### src/rtl/uart_param.sv
// UART transceiver: FIFO-fed transmitter, 16x-oversampled majority-vote receiver and internal loopback.
// Writes to a full TX FIFO are dropped; an unread RX word is kept and later frames raise Rx_OVERRUN.
module uart_param #(
  parameter int CLK_HZ     = 50_000_000,
  parameter int DATA_W     = 8,
  parameter int PARITY     = 1,
  parameter int PARITY_ODD = 0,
  parameter int STOP_BITS  = 1,
  parameter int FIFO_DEPTH = 4
) (
  input  logic              clk,
  input  logic              rst,
  input  logic [2:0]        baud_select,
  input  logic              Tx_EN,
  input  logic              Rx_EN,
  input  logic              loopback,
  input  logic [DATA_W-1:0] Tx_DATA,
  input  logic              Tx_WR,
  output logic              Tx_FULL,
  output logic              Tx_BUSY,
  output logic              TxD,
  input  logic              RxD,
  output logic [DATA_W-1:0] Rx_DATA,
  output logic              Rx_VALID,
  input  logic              Rx_RD,
  output logic              Rx_FERROR,
  output logic              Rx_PERROR,
  output logic              Rx_OVERRUN
);

  localparam int DIV0 = (CLK_HZ + 8 * 300) / (16 * 300);
  localparam int DIV1 = (CLK_HZ + 8 * 1200) / (16 * 1200);
  localparam int DIV2 = (CLK_HZ + 8 * 4800) / (16 * 4800);
  localparam int DIV3 = (CLK_HZ + 8 * 9600) / (16 * 9600);
  localparam int DIV4 = (CLK_HZ + 8 * 19200) / (16 * 19200);
  localparam int DIV5 = (CLK_HZ + 8 * 38400) / (16 * 38400);
  localparam int DIV6 = (CLK_HZ + 8 * 57600) / (16 * 57600);
  localparam int DIV7 = (CLK_HZ + 8 * 115200) / (16 * 115200);
  localparam int CW   = $clog2(DIV0 + 1);
  localparam int AW   = $clog2(FIFO_DEPTH);
  localparam int BW   = $clog2(DATA_W);

  localparam logic [BW-1:0] LAST_BIT  = BW'(DATA_W - 1);
  localparam logic [BW-1:0] LAST_STOP = BW'(STOP_BITS - 1);
  localparam logic [4:0]    STOP_END  = 5'(16 * STOP_BITS - 1);
  localparam logic          PODD      = (PARITY_ODD != 0);
  localparam logic [AW:0]   FULL_CNT  = (AW + 1)'(FIFO_DEPTH);

  typedef enum logic [2:0] {S_IDLE, S_START, S_DATA, S_PARITY, S_STOP} state_t;

  // ---------------- baud tick ----------------
  logic [CW-1:0] div_sel, bcnt_q, bcnt_d;
  logic [2:0]    bsel_q;
  logic          tick;

  always_comb begin
    case (baud_select)
      3'd0:    div_sel = CW'(DIV0);
      3'd1:    div_sel = CW'(DIV1);
      3'd2:    div_sel = CW'(DIV2);
      3'd3:    div_sel = CW'(DIV3);
      3'd4:    div_sel = CW'(DIV4);
      3'd5:    div_sel = CW'(DIV5);
      3'd6:    div_sel = CW'(DIV6);
      default: div_sel = CW'(DIV7);
    endcase
  end

  assign tick = (bcnt_q == div_sel - 1'b1) && (baud_select == bsel_q);

  always_comb begin
    bcnt_d = tick ? '0 : bcnt_q + 1'b1;
    if (baud_select != bsel_q) bcnt_d = '0;
  end

  // ---------------- TX FIFO ----------------
  logic [DATA_W-1:0] mem_q [FIFO_DEPTH];
  logic [AW-1:0]     wptr_q, rptr_q;
  logic [AW:0]       cnt_q, cnt_d;
  logic              push, pop;

  assign Tx_FULL = (cnt_q == FULL_CNT);
  assign push    = Tx_WR && !Tx_FULL;

  always_comb begin
    cnt_d = cnt_q;
    if (push && !pop)      cnt_d = cnt_q + 1'b1;
    else if (pop && !push) cnt_d = cnt_q - 1'b1;
  end

  always_ff @(posedge clk) begin
    if (push) mem_q[wptr_q] <= Tx_DATA;
  end

  // ---------------- TX FSM ----------------
  state_t            tx_state_q, tx_state_d;
  logic [4:0]        tx_tick_q, tx_tick_d;
  logic [BW-1:0]     tx_bit_q, tx_bit_d;
  logic [DATA_W-1:0] tx_sh_q, tx_sh_d;
  logic              tx_par_q, tx_par_d;
  logic              tx_line;

  always_comb begin
    tx_state_d = tx_state_q;
    tx_tick_d  = tx_tick_q;
    tx_bit_d   = tx_bit_q;
    tx_sh_d    = tx_sh_q;
    tx_par_d   = tx_par_q;
    tx_line    = 1'b1;
    pop        = 1'b0;
    if (tick) tx_tick_d = tx_tick_q + 5'd1;
    case (tx_state_q)
      S_IDLE: begin
        tx_tick_d = '0;
        if (tick && cnt_q != '0 && Tx_EN) begin
          pop        = 1'b1;
          tx_sh_d    = mem_q[rptr_q];
          tx_par_d   = (^mem_q[rptr_q]) ^ PODD;
          tx_state_d = S_START;
        end
      end
      S_START: begin
        tx_line = 1'b0;
        if (tick && tx_tick_q == 5'd15) begin
          tx_tick_d  = '0;
          tx_bit_d   = '0;
          tx_state_d = S_DATA;
        end
      end
      S_DATA: begin
        tx_line = tx_sh_q[0];
        if (tick && tx_tick_q == 5'd15) begin
          tx_tick_d = '0;
          tx_sh_d   = tx_sh_q >> 1;
          if (tx_bit_q == LAST_BIT) tx_state_d = (PARITY != 0) ? S_PARITY : S_STOP;
          else                      tx_bit_d   = tx_bit_q + 1'b1;
        end
      end
      S_PARITY: begin
        tx_line = tx_par_q;
        if (tick && tx_tick_q == 5'd15) begin
          tx_tick_d  = '0;
          tx_state_d = S_STOP;
        end
      end
      S_STOP: begin
        if (tick && tx_tick_q == STOP_END) tx_state_d = S_IDLE;
      end
      default: tx_state_d = S_IDLE;
    endcase
  end

  // Line is decoded from state so an asynchronous reset drives it high immediately.
  assign TxD     = loopback ? 1'b1 : tx_line;
  assign Tx_BUSY = (cnt_q != '0) || (tx_state_q != S_IDLE);

  // ---------------- RX path ----------------
  logic              sync1_q, sync2_q, rx_s;
  state_t            rx_state_q, rx_state_d;
  logic [3:0]        rx_ph_q, rx_ph_d;
  logic [BW-1:0]     rx_bit_q, rx_bit_d;
  logic [DATA_W-1:0] rx_sh_q, rx_sh_d, rx_data_q, rx_data_d;
  logic              rx_s7_q, rx_s7_d, rx_s8_q, rx_s8_d;
  logic              rx_fe_q, rx_fe_d, rx_pe_q, rx_pe_d, rx_fe_new;
  logic              rx_valid_q, rx_valid_d, rx_ferr_q, rx_ferr_d;
  logic              rx_perr_q, rx_perr_d, rx_ovr_q, rx_ovr_d;
  logic              rx_maj, rx_smp, rx_end, rx_done;

  assign rx_s      = sync2_q;
  assign rx_maj    = (rx_s7_q & rx_s8_q) | (rx_s7_q & rx_s) | (rx_s8_q & rx_s);
  assign rx_smp    = tick && rx_ph_q == 4'd9;
  assign rx_end    = tick && rx_ph_q == 4'd15;
  assign rx_fe_new = rx_fe_q | ~rx_maj;

  always_comb begin
    rx_state_d = rx_state_q;
    rx_ph_d    = rx_ph_q;
    rx_bit_d   = rx_bit_q;
    rx_sh_d    = rx_sh_q;
    rx_s7_d    = rx_s7_q;
    rx_s8_d    = rx_s8_q;
    rx_fe_d    = rx_fe_q;
    rx_pe_d    = rx_pe_q;
    rx_data_d  = rx_data_q;
    rx_valid_d = rx_valid_q;
    rx_ferr_d  = rx_ferr_q;
    rx_perr_d  = rx_perr_q;
    rx_ovr_d   = rx_ovr_q;
    rx_done    = 1'b0;
    if (tick) begin
      rx_ph_d = rx_ph_q + 4'd1;
      if (rx_ph_q == 4'd7) rx_s7_d = rx_s;
      if (rx_ph_q == 4'd8) rx_s8_d = rx_s;
    end
    case (rx_state_q)
      S_IDLE: begin
        rx_ph_d = '0;
        if (!rx_s) begin
          rx_state_d = S_START;
          rx_bit_d   = '0;
          rx_fe_d    = 1'b0;
          rx_pe_d    = 1'b0;
        end
      end
      S_START: begin
        if (rx_smp && rx_maj) rx_state_d = S_IDLE;
        else if (rx_end)      rx_state_d = S_DATA;
      end
      S_DATA: begin
        if (rx_smp) rx_sh_d = {rx_maj, rx_sh_q[DATA_W-1:1]};
        if (rx_end) begin
          if (rx_bit_q == LAST_BIT) begin
            rx_bit_d   = '0;
            rx_state_d = (PARITY != 0) ? S_PARITY : S_STOP;
          end else begin
            rx_bit_d = rx_bit_q + 1'b1;
          end
        end
      end
      S_PARITY: begin
        if (rx_smp) rx_pe_d = rx_maj ^ (^rx_sh_q) ^ PODD;
        if (rx_end) rx_state_d = S_STOP;
      end
      S_STOP: begin
        if (rx_smp) begin
          rx_fe_d = rx_fe_new;
          if (rx_bit_q == LAST_STOP) begin
            rx_done    = 1'b1;
            rx_state_d = S_IDLE;
          end
        end else if (rx_end) begin
          rx_bit_d = rx_bit_q + 1'b1;
        end
      end
      default: rx_state_d = S_IDLE;
    endcase
    if (!Rx_EN) begin
      rx_state_d = S_IDLE;
      rx_done    = 1'b0;
    end
    if (Rx_RD) begin
      rx_valid_d = 1'b0;
      rx_ovr_d   = 1'b0;
    end
    // A completion coinciding with the acknowledge still loads the new word.
    if (rx_done) begin
      if (!rx_valid_q || Rx_RD) begin
        rx_data_d  = rx_sh_q;
        rx_ferr_d  = rx_fe_new;
        rx_perr_d  = rx_pe_q;
        rx_valid_d = 1'b1;
      end else begin
        rx_ovr_d = 1'b1;
      end
    end
  end

  assign Rx_DATA    = rx_data_q;
  assign Rx_VALID   = rx_valid_q;
  assign Rx_FERROR  = rx_ferr_q;
  assign Rx_PERROR  = rx_perr_q;
  assign Rx_OVERRUN = rx_ovr_q;

  always_ff @(posedge clk or negedge rst) begin
    if (!rst) begin
      bcnt_q     <= '0;
      bsel_q     <= '0;
      wptr_q     <= '0;
      rptr_q     <= '0;
      cnt_q      <= '0;
      tx_state_q <= S_IDLE;
      tx_tick_q  <= '0;
      tx_bit_q   <= '0;
      tx_sh_q    <= '0;
      tx_par_q   <= 1'b0;
      sync1_q    <= 1'b1;
      sync2_q    <= 1'b1;
      rx_state_q <= S_IDLE;
      rx_ph_q    <= '0;
      rx_bit_q   <= '0;
      rx_sh_q    <= '0;
      rx_s7_q    <= 1'b1;
      rx_s8_q    <= 1'b1;
      rx_fe_q    <= 1'b0;
      rx_pe_q    <= 1'b0;
      rx_data_q  <= '0;
      rx_valid_q <= 1'b0;
      rx_ferr_q  <= 1'b0;
      rx_perr_q  <= 1'b0;
      rx_ovr_q   <= 1'b0;
    end else begin
      bcnt_q     <= bcnt_d;
      bsel_q     <= baud_select;
      if (push) wptr_q <= wptr_q + 1'b1;
      if (pop)  rptr_q <= rptr_q + 1'b1;
      cnt_q      <= cnt_d;
      tx_state_q <= tx_state_d;
      tx_tick_q  <= tx_tick_d;
      tx_bit_q   <= tx_bit_d;
      tx_sh_q    <= tx_sh_d;
      tx_par_q   <= tx_par_d;
      sync1_q    <= loopback ? tx_line : RxD;
      sync2_q    <= sync1_q;
      rx_state_q <= rx_state_d;
      rx_ph_q    <= rx_ph_d;
      rx_bit_q   <= rx_bit_d;
      rx_sh_q    <= rx_sh_d;
      rx_s7_q    <= rx_s7_d;
      rx_s8_q    <= rx_s8_d;
      rx_fe_q    <= rx_fe_d;
      rx_pe_q    <= rx_pe_d;
      rx_data_q  <= rx_data_d;
      rx_valid_q <= rx_valid_d;
      rx_ferr_q  <= rx_ferr_d;
      rx_perr_q  <= rx_perr_d;
      rx_ovr_q   <= rx_ovr_d;
    end
  end

endmodule
### config.mk
export PLATFORM = ihp-sg13g2
export DESIGN_NAME = uart_param
export DESIGN_NICKNAME = d
export VERILOG_FILES = /design/src/rtl/uart_param.sv
export SDC_FILE = /design/constraint.sdc
export NUM_CORES = 1
export LEC_CHECK = 0
export BUFFER_PORTS_ARGS = -buffer_cell sg13g2_buf_1
export CORE_AREA = 20 20 162 165
export DETAILED_ROUTE_END_ITERATION = 10
export DIE_AREA = 0 0 182 185
export GPL_ROUTABILITY_DRIVEN = 0
export MAX_ROUTING_LAYER = Metal4
export PLACE_DENSITY = 0.82
export SLEW_MARGIN = 20
export SYNTH_ARGS = -nofsm -noshare
export SYNTH_HDL_FRONTEND = slang
export SYNTH_SLANG_ARGS = --single-unit
### constraint.sdc
create_clock -name clk -period 2 [get_ports clk]
set_input_delay 0.4 -clock clk [delete_from_list [all_inputs] [get_ports clk]]
set_output_delay 0.4 -clock clk [all_outputs]
set_load 0.005 [all_outputs]
Word level (Yosys, flattened, before mapping) --
Memory sizes are Yosys's and may differ from the RTL's. Cells that the tools add are included.
Storage, ports and cells: flip-flop bits (word level) 80, RAM bits 32, input port bits 19, output and inout port bits 15, logic and storage cells 194, memories 1
Operators by class: add/sub/neg operators 10, equal/unequal tests 45, muxes and demuxes 61, bitwise gates (word level) 8, reductions and logical operators 44
Memory list:
- mem_q | depth 4, width 8, rd ports 1, clocked after Yosys merged registers in 0, write ports 1, RTL line 77 | logic [DATA_W-1:0] mem_q [FIFO_DEPTH];
Operators with widths (count):
- one-hot mux 14 bit (7 select lines) | 1
- two-way mux 3 bit | 24
- one-hot mux 3 bit (5 select lines) | 2
- two-way mux 14 bit | 2
- inequality test 2 bit (second input constant) | 13
- equality test 3 bit (second input constant) | 8
- two-way mux 1 bit | 19
- equality test 3 x 2 -> 1 bit (second input constant) | 6
- inequality test 3 bit (second input constant) | 6
- two-way mux 8 bit | 2
- one-hot mux 8 bit (2 select lines) | 1
- parity 8 bit | 2
- adder 14 x 1 -> 14 bit (second input constant) | 1
- equality test 14 bit | 1
- subtractor 14 x 1 -> 14 bit (second input constant) | 1
- equality test 4 bit (second input constant) | 3
- zero test 3 bit | 4
- nonzero test 2 bit | 6
- logical AND 1 bit | 10
- two-way mux 5 bit | 2
- one-hot mux 5 bit (2 select lines) | 1
- AND reduction 2 bit | 5
- adder 3 x 1 -> 3 bit (second input constant) | 3
- equality test 3 x 1 -> 1 bit (second input constant) | 3
- other kinds (27) | 42

Depth between registers and ports, before layout --
Gate-level depths: netlist (run 1).
depth in word-level cells 12, mapped depth 11, gate-level depth less buffers 7

Worst setup path before layout (run 1) --
Ideal clock, no wire load.
kind input to register, from input port baud_select[0], to register rx_state_q[1], setup time 0.121 ns, data arrival time 1.611 ns, path slack 0.268 ns, cell stages on the path 10, cell sequence buf_8 buf_16 nand2b_2 nor3_2 a22oi_1 a221oi_1 buf_4 nand4_1 a221oi_1 nand3b_1
Between the ends: longest elaborated chain between the ends 10, elaborated cells between the ends (all ways) 23, those cells by class 1 x add/sub; 12 x eq/ne; 4 x mux; 6 x reduce/logical
RTL lines:
- from (decl) | RTL line 13 | input logic [2:0] baud_select,
- equality test 3 bit, or another cell as far along | RTL line 57 | case (baud_select)
- one-hot mux 14 bit (7 select lines) | RTL line 57
- subtractor 14 x 1 -> 14 bit | RTL line 69 | assign tick = (bcnt_q == div_sel - 1'b1) && (baud_select == bsel_q);
- equality test 14 bit | RTL line 69
- logical AND 1 bit (*) | RTL line 69
- logical AND 1 bit | RTL line 171 | assign rx_smp = tick && rx_ph_q == 4'd9;
- logical AND 1 bit | RTL line 206 | if (rx_smp && rx_maj) rx_state_d = S_IDLE;
- two-way mux 3 bit | RTL line 206
- one-hot mux 3 bit (5 select lines) | RTL line 195 | case (rx_state_q)
- two-way mux 3 bit | RTL line 237 | if (!Rx_EN) begin
- to (signal assigned) | RTL line 304 | rx_state_q <= rx_state_d;
- to (decl) | RTL line 159 | state_t rx_state_q, rx_state_d;
Every way passes the cells marked *; elsewhere a longest branch is shown, timed or not. A chain may end at the register's enable or synchronous reset.

Worst setup path after layout (run 1) --
from input port baud_select[0], to register rx_s7_q
Between the ends: longest elaborated chain between the ends 6, elaborated cells between the ends (all ways) 13, those cells by class 1 x add/sub; 8 x eq/ne; 1 x mux; 3 x reduce/logical
RTL lines:
- equality test 3 bit, or another cell as far along | RTL line 57
- one-hot mux 14 bit (7 select lines) | RTL line 57
- subtractor 14 x 1 -> 14 bit | RTL line 69
- equality test 14 bit | RTL line 69
- logical AND 1 bit (*) | RTL line 69
- AND reduction 2 bit (no source line) (*)
- to (signal assigned) | RTL line 308 | rx_s7_q <= rx_s7_d;
- to (decl) | RTL line 163 | logic rx_s7_q, rx_s7_d, rx_s8_q, rx_s8_d;
Marks and branches as above.

==> flow_summary.toml, run 1 <==
[outcome]
status = "complete, but fails checks"
violations = "fanout limit"

[synth]
synth-simple-area-share_pct = 16.25
yosys.area_share.xor_xnor_pct = 7.098
syn_inst = 570
syn_area_mm2 = 0.01084
muxShareOfSynthArea_pct = 12.86
synth_compound_area_share_pct = 6.891
synth_comb_area_leader = "simple AND/OR/NAND/NOR gates"
syn_avg_cell_area_um2 = 19.02
synth_seq_cells = 112
ys_warn_count = 1
yosysSeqAreaShare_pct = 50.62
synthDistinctLibCells = 37

[cells_and_area]
nNetsFinal = 691
fillers = 954
drive_above_1_share_pct = 5.672
fin_area_mm2 = 0.01205
num_antenna_cells = 0
fin_cells = 670
syn2layout_area_growth_pct = 11.15
final_cell_mix = "dfrbpq_1, buf_1, mux2_1"
multiInputGateArea_mm2 = 0.004672
seq_area_mm2 = 0.005487
final_common_cell = "dfrbpq_1"
fin_util_pct = 60.83

[timing]
finalHoldViolations = 0
worst_pin_slew_ns = 0.4475
period_share_pct = 90.04
setup_violations = 0
drv_fanout = 1
finalClockSkew_ns = 0.007554
period_minus_slack_ns = 1.801
fin_ws_ns = 0.1993
rsz0062_at_grt = "false"
fmax_mhz = 555.3
finalSetupTns_ns = 0
whs_ns = 0.1943
drv_slew = 0
slew_headroom_pct = 82.15

[min_path]
holdPathStages = 0
hold_class = "flop to flop"

[routing]
viasPerCell = 6.521
first_pass_iters = 6
first_iter_violations = 310
antenna_left = 0
vias = 4369
highest-signal-layer = "Metal4"
drc = 0
wirelength_mm = 17.81
wl_metal3_mm = 7.147
metal4WireLength_um = 603
wirelength_metal2_mm = 10.06
routedWlPerCell_um = 26.58

[placed_design]
dp_cells = 653
dpl.hpwl_mm = 13.12
dp_slack_ns = -0.1097
place.port_buffers = 33
place_area_mm2 = 0.01130

[floorplanning]
rows = 37
io_pins = 34
start_util_pct = 54.73
die_y_um = 185
n_tap_cell = 0
coreArea_mm2 = 0.01980
fp.dieW_um = 182
die_area_mm2 = 0.03367

[critical_path]
cp-end-kind = "flop"
worstSetupPathType = "input pin to flop"
worst-path-max-fanout = 6
worstPathRequired_ns = 2.18
cp-start-kind = "input pin"
ff2ff_path_depth = 9
arrival_ns = 1.98

[global_routing]
track_usage_pct = 10.25
antenna_found_initial = 0
grt_max_degree = 17
overflow = 0
grt_pass1_vias = 4427
grt_pass1_wl_mm = 28.96

[clock_network]
clk_latency_ns = 0.30
cts_max_level = 4
clockBufferDepth = 2
path_clk_slew_ns = 0.03
cts_sinks = 112
numCtsBuffers = 17
cts-root-buf = "buf_8"
cts_resized = 0
postCtsSetupBuffers = 0
cts_hold_buf = 0
cts_tree = "done"

[power_and_ir_drop]
p_leak_nw = 566.7
ir_drop_mv = 6.828
powerDensity_mw_per_mm2 = 525.7
p_total_mw = 6.334

[run]
cap_viol_max_count = 0
==> worst paths after layout <==
check                                from     endpoint  slack [ns]
setup / recovery           baud_select[0]      rx_s7_q        0.20
hold / removal                    sync1_q         rx_s        0.19
hold reg to reg                   sync1_q         rx_s        0.19
max in group asynchronous             rst   tx_sh_q[4]        1.02
min in group asynchronous             rst    bsel_q[1]        0.45
setup reg to reg                bcnt_q[9]  tx_bit_q[2]        0.23
==> layout make-up <==
type,instances,share of cell area (%)
inverters,29,1.310
tie cells,32,1.928
clock buffers,17,6.220
multi-input cells,387,38.78
flip-flops and latches,112,45.54
repair buffers,93,6.220
==> synthesized netlist by cell type (all sizes together) <==
cell type / number / area (um2)
a21o: 4 / 50.80
buf: 41 / 515.3
and3: 5 / 63.50
and2: 12 / 108.9
nor2: 44 / 323.0
nand2b: 14 / 137.9
mux4: 8 / 304.8
or3: 5 / 63.50
a21oi: 15 / 141.5
nor3: 13 / 125.2
dfrbpq: 112 / 5487
or2: 12 / 108.9
xnor2: 40 / 580.6
a221oi: 6 / 87.09
nor2b: 8 / 72.58
tiehi: 1 / 7.258
nand3: 28 / 254.0
a22oi: 18 / 195.3
o21ai: 30 / 272.2
nor4: 4 / 54.43
nand3b: 6 / 76.20
inv: 29 / 157.9
xor2: 13 / 188.7
nand4: 11 / 119.8
nand2: 27 / 196.0
and4: 4 / 58.06
mux2: 60 / 1089
==> report_power, final <==
group          internal [mW]  total [mW]  switching, mW
registers               3.53        3.71          0.176
logic                  0.467       0.820          0.353
clock network           1.20        1.80          0.608
==> routing by layer <==
| metal | global-route usage (%) | up-vias |
|---|---|---|
| Metal1 | - | 2228 |
| Metal2 | 20.66 | 2004 |
| Metal3 | 10.12 | 137 |
| Metal5 | - | - |
| Metal4 | 0 | 0 |
==> sequential cells by signal (all words and copies together), names as in the netlist, 2 cells and up <==
signal      count
bsel_q          3
rx_sh_q         8
rptr_q          2
Rx_DATA         8
tx_tick_q       5
wptr_q          2
tx_sh_q         8
cnt_q           3
rx_bit_q        3
rx_ph_q         4
bcnt_q         14
rx_state_q      3
tx_state_q      3
tx_bit_q        3
mem_q          32
==> critical path: stages <==
cell and delay (ns):
buf_1 0.13, buf_1 0.12, nand3b_1 0.16, xor2_1 0.12, nand2b_1 0.08, nor4_2 0.22
buf_1 0.17, nand3_1 0.14, buf_1 0.13, or3_1 0.17, mux2_1 0.13
==> logic make-up after synthesis <==
| kind of cell | after synthesis |
|---|---|
| simple gates | 193 |
| flops | 112 |
| compound gates | 73 |
| buf+inv | 70 |
| mux | 68 |
| xor+xnor | 53 |
| other cells | 1 |
Note: power is estimated with default switching activity, not from simulation.
==> inputs of run 2 (changes only) <==
- BUFFER_PORTS_ARGS: -buffer_cell sg13g2_buf_1 -> not set
- DONT_BUFFER_PORTS: not set -> 1
- PLACE_DENSITY: 0.82 -> 0.8
==> run 2 against run 1 <==
  * The run still ends with fanout limit unresolved
  * Combinational power shrank 5.6%
  * Sequential cell count unchanged
  * First-iteration DRC count is 8.4% lower
  * Critical path depth is 2 lower
  * Worst hold slack lost 0.053 ns
  * Clock power about the same
  * Critical endpoint is now tx_bit_q[2]
  * Worst setup slack improved by 0.0093 ns
  * Maximum frequency grew 0.52%
  * Wire length fell by 6.6%
==> flow_summary.toml, run 2 (synthesized netlist as in run 1, its figures left out) <==
[cells_and_area]
nNetsFinal = 633
fin_cells = 612
final_cell_mix = "dfrbpq_1, mux2_1, nor2_1"
syn2layout_area_growth_pct = 6.645
largest_reg_flops = 32
num_antenna_cells = 0
reg_top3 = "mem_q: 32 flops, bcnt_q: 14 flops"
fin_util_pct = 58.37
fin_area_mm2 = 0.01156
drive_above_1_share_pct = 4.575
top_register = "mem_q"
final_common_cell = "dfrbpq_1"

[clock_network]
cts_sinks = 112
numCtsBuffers = 17
clockBufferDepth = 2
clk_latency_ns = 0.29
cts_resized = 0
postCtsSetupBuffers = 0
cts_tree = "done"
cts_max_level = 4
cts-root-buf = "buf_8"
path_clk_slew_ns = 0.03
cts_hold_buf = 0

[floorplanning]
start_util_pct = 54.73
fp.dieW_um = 182
n_tap_cell = 0
coreArea_mm2 = 0.01980
die_area_mm2 = 0.03367
rows = 37
io_pins = 34
die_y_um = 185

[routing]
wirelength_mm = 16.63
vias = 4039
routedWlPerCell_um = 27.18
antenna_left = 0
first_pass_iters = 4
first_iter_violations = 284
viasPerCell = 6.600
drc = 0

[global_routing]
grt_max_degree = 81
track_usage_pct = 9.568
overflow = 0
grt_pass1_vias = 4042
antenna_found_initial = 0
grt_pass1_wl_mm = 27.22

[min_path]
hold_class = "input pin to flop"
min_to = "bsel_q[2]"
holdPathStages = 0
hold_start = "baud_select[2]"

[power_and_ir_drop]
ir_drop_mv = 15.91
p_total_mw = 6.280
p_leak_nw = 587.1
powerDensity_mw_per_mm2 = 543.2

[timing]
period_minus_slack_ns = 1.791
slew_headroom_pct = 87.30
finalClockSkew_ns = 0.009076
rsz0062_at_grt = "false"
worst_pin_slew_ns = 0.3183
setup_violations = 0
period_share_pct = 89.57
finalHoldViolations = 0
drv_slew = 0
whs_ns = 0.1412
fin_ws_ns = 0.2085
fmax_mhz = 558.2
drv_fanout = 1
finalSetupTns_ns = 0

[critical_path]
ff2ff_setup_slack_ns = 0.21
cp-end-kind = "flop"
worstSetupPathType = "flop to flop"
cp-start-kind = "flop"
crit_slowest_cell = "dfrbpq_1"
r2r-start = "bcnt_q[7]"
r2r_end = "tx_bit_q[2]"
arrival_ns = 1.95
cp.buffers_inverters = 2
worst-path-max-fanout = 7
ff2ff_path_depth = 9
cpLargestDelayFamily = "simple AND/OR/NAND/NOR gates"
cp_cell_sequence = "xor2_1, a22oi_1, or3_1, a221oi_1, buf_1, buf_1, and4_1, nand3_1, a22oi_1"
worstPathRequired_ns = 2.16
slowest_delay_ns = 0.28
crit_path_start = "bcnt_q[7]"
cp.depth = 9

[placed_design]
place.port_buffers = 0
dpl.hpwl_mm = 12.14
dp_slack_ns = 0.1024
place_area_mm2 = 0.01081
dp_cells = 595

[outcome]
violations = "fanout limit"
status = "complete, but fails checks"

[run]
cap_viol_max_count = 0
## run 2: cell count changes in the layout (fill, tap and decap cells not counted)
cell   change
buf_1     -48
buf_2      -6
buf_8      -3
buf_4      -1
## run 2: area by class of cell
| class | instances | area [um2] |
|---|---|---|
| Timing Repair Buffer | 35 | 261.3 |
| Sequential cell | 112 | 5487 |
| Inverter | 29 | 157.9 |
| Tie cell | 32 | 232.2 |
| Multi-Input combinational cell | 387 | 4672 |
| Fill cell | 992 | 8245 |
| Clock buffer | 17 | 749.3 |
## run 2: metal layers
layer | up-vias | routed length (um) | part of all wire, % | GRT usage (%)
Metal1 | 2111 | - | - | -
Metal2 | 1856 | 9356 | 56 | 18.70
Metal3 | 72 | 6928 | 42 | 9.899
Metal4 | 0 | 347 | 2.1 | 0
Metal5 | - | 0 | 0 | -
## run 2: how the worst max path moves through the flow
| stage | end |
|---|---|
| floorplan | rx_state_q[1] |
| global placement | rx_state_q[1] |
| detailed placement | Rx_DATA[0] |
| CTS | Rx_DATA[0] |
| global route | Rx_DATA[0] |
| finish | tx_bit_q[2] |
## run 2: worst register-to-register path: stages (launching register included)
cell and delay (ns):
dfrbpq_1 0.28, xor2_1 0.15, a22oi_1 0.08, or3_1 0.14
a221oi_1 0.20, buf_1 0.18, buf_1 0.17, and4_1 0.25
nand3_1 0.11, a22oi_1 0.10
## run 2: report_power, final
part,switching (mW),internal [mW]
registers,0.168,3.53
clock network,0.607,1.20
logic,0.325,0.449
==> inputs of run 3 (changes only) <==
- CTS_BUF_LIST: not set -> sg13g2_buf_4
==> run 3 against run 2 <==
  * The run still ends with fanout limit unresolved
  * Clock power fell by 58%
  * Cell area fell by 4.3%
  * Global-route usage shrank 0.24 points
  * Clock-buffer cell count stayed put
  * Sequential power is essentially flat
  * Sequential share of layout area increased by 2.2 points
==> flow_summary.toml, run 3 (synthesized netlist as in run 1, its figures left out) <==
[floorplanning]
die_area_mm2 = 0.03367
coreArea_mm2 = 0.01980
die_y_um = 185
fp.dieW_um = 182
start_util_pct = 54.73
n_tap_cell = 0
rows = 37
io_pins = 34

[critical_path]
ff2ff_path_depth = 9
arrival_ns = 1.94
worstPathRequired_ns = 2.15
worstSetupPathType = "flop to flop"
cp-end-kind = "flop"
crit_path_end = "tx_bit_q[2]"
ff2ff_setup_slack_ns = 0.22
r2r_end = "tx_bit_q[2]"
slowest_delay_ns = 0.28
crit_slowest_cell = "dfrbpq_1"
r2r-start = "bcnt_q[7]"
cp_cell_sequence = "xor2_1, a22oi_1, or3_1, a221oi_1, buf_1, buf_1, and4_1, nand3_1, a22oi_1"
worst-path-max-fanout = 7
crit_path_start = "bcnt_q[7]"
cp-start-kind = "flop"

[cells_and_area]
fillers = 1039
largest_reg_flops = 32
top_register = "mem_q"
drive_above_1_share_pct = 4.575
final_common_cell = "dfrbpq_1"
reg_top3 = "mem_q: 32 flops, bcnt_q: 14 flops"
nNetsFinal = 633
syn2layout_area_growth_pct = 2.009
num_antenna_cells = 0
fin_cells = 612
final_cell_mix = "dfrbpq_1, mux2_1, nor2_1"

[clock_network]
postCtsSetupBuffers = 0
cts-root-buf = "buf_4"
clk_latency_ns = 0.29
cts_sinks = 112
path_clk_slew_ns = 0.05
cts_resized = 0
clockBufferDepth = 2
numCtsBuffers = 17
cts_max_level = 4
cts_tree = "done"
cts_hold_buf = 0

[timing]
drv_slew = 0
rsz0062_at_grt = "false"
finalSetupTns_ns = 0
worst_pin_slew_ns = 0.3115
slew_headroom_pct = 87.58
setup_violations = 0
period_minus_slack_ns = 1.785
drv_fanout = 1
finalHoldViolations = 0
fmax_mhz = 560.4
finalClockSkew_ns = 0.009293
period_share_pct = 89.23

[routing]
drc = 0
first_pass_iters = 4
routedWlPerCell_um = 26.47
first_iter_violations = 250
vias = 3994
viasPerCell = 6.526
wirelength_mm = 16.20
antenna_left = 0

[global_routing]
overflow = 0
grt_pass1_wl_mm = 26.44
antenna_found_initial = 0
grt_max_degree = 81
track_usage_pct = 9.324
grt_pass1_vias = 4027

[placed_design]
place.port_buffers = 0
dp_cells = 595
dpl.hpwl_mm = 12.14

[power_and_ir_drop]
p_leak_nw = 600.8
powerDensity_mw_per_mm2 = 469.6
ir_drop_mv = 3.782

[min_path]
hold_class = "input pin to flop"

[run]
cap_viol_max_count = 0

[outcome]
status = "complete, but fails checks"
violations = "fanout limit"
## run 3: through the flow
stage	util, %	power, mW	hold WS [ns]	instance area [um2]	worst slack (ns)
final	55.83	5.192	0.1338	11060	0.2154
after global routing	55.83	5.384	0.09762	11060	0.07908
after CTS	55.83	5.218	0.1242	11060	0.1992
after detailed placement	54.59	4.471	0.1882	10810	0.1024
after global placement	54.59	4.418	0.1873	10810	0.1846
after floorplan	-	4.323	0.1836	11060	0.2681
## run 3: layout make-up
| class | count | area, um2 | share of cell area [%] |
|---|---|---|---|
| flip-flops and latches | 112 | 5487 | 49.62 |
| multi-input cells | 387 | 4672 | 42.25 |
| repair buffers | 35 | 261.3 | 2.363 |
| clock buffers | 17 | 246.8 | 2.232 |
| tie cells | 32 | 232.2 | 2.100 |
| inverters | 29 | 157.9 | 1.428 |
## run 3: how the worst min path moves through the flow
stage	endpoint	from	slack [ns]	cells after the start
floorplan	rx_s	sync1_q	0.18	0
global placement	rx_s	sync1_q	0.19	0
detailed placement	rx_s	sync1_q	0.19	0
CTS	bsel_q[2]	baud_select[2]	0.12	0
global route	bsel_q[2]	baud_select[2]	0.1	0
finish	bsel_q[2]	baud_select[2]	0.13	0
## run 3: report_power, final
part	internal, mW	total [mW]	switching, mW
Combinational	0.449	0.746	0.297
Clock	0.312	0.762	0.450
Sequential	3.52	3.68	0.168
## run 3: per-layer routing
| metal | vias to the layer above | global-route usage [%] | share of wire [%] | routed length [um] |
|---|---|---|---|---|
| Metal1 | 2109 | - | - | - |
| Metal2 | 1826 | 17.90 | 55 | 8970 |
| Metal3 | 59 | 9.889 | 42 | 6846 |
| Metal5 | - | - | 0 | 0 |
| Metal4 | 0 | 0 | 2.4 | 383 |
## run 3: worst max-delay path, delay by kind of cell (launching register included)
| kind | cells | cell delay (ns) |
|---|---|---|
| AOI/OAI and AO/OA | 3 | 0.38 |
| xor gates and xnor gates | 1 | 0.15 |
| buffers and inverters | 2 | 0.34 |
| DFF | 1 | 0.28 |
| and+or+nand+nor | 3 | 0.51 |
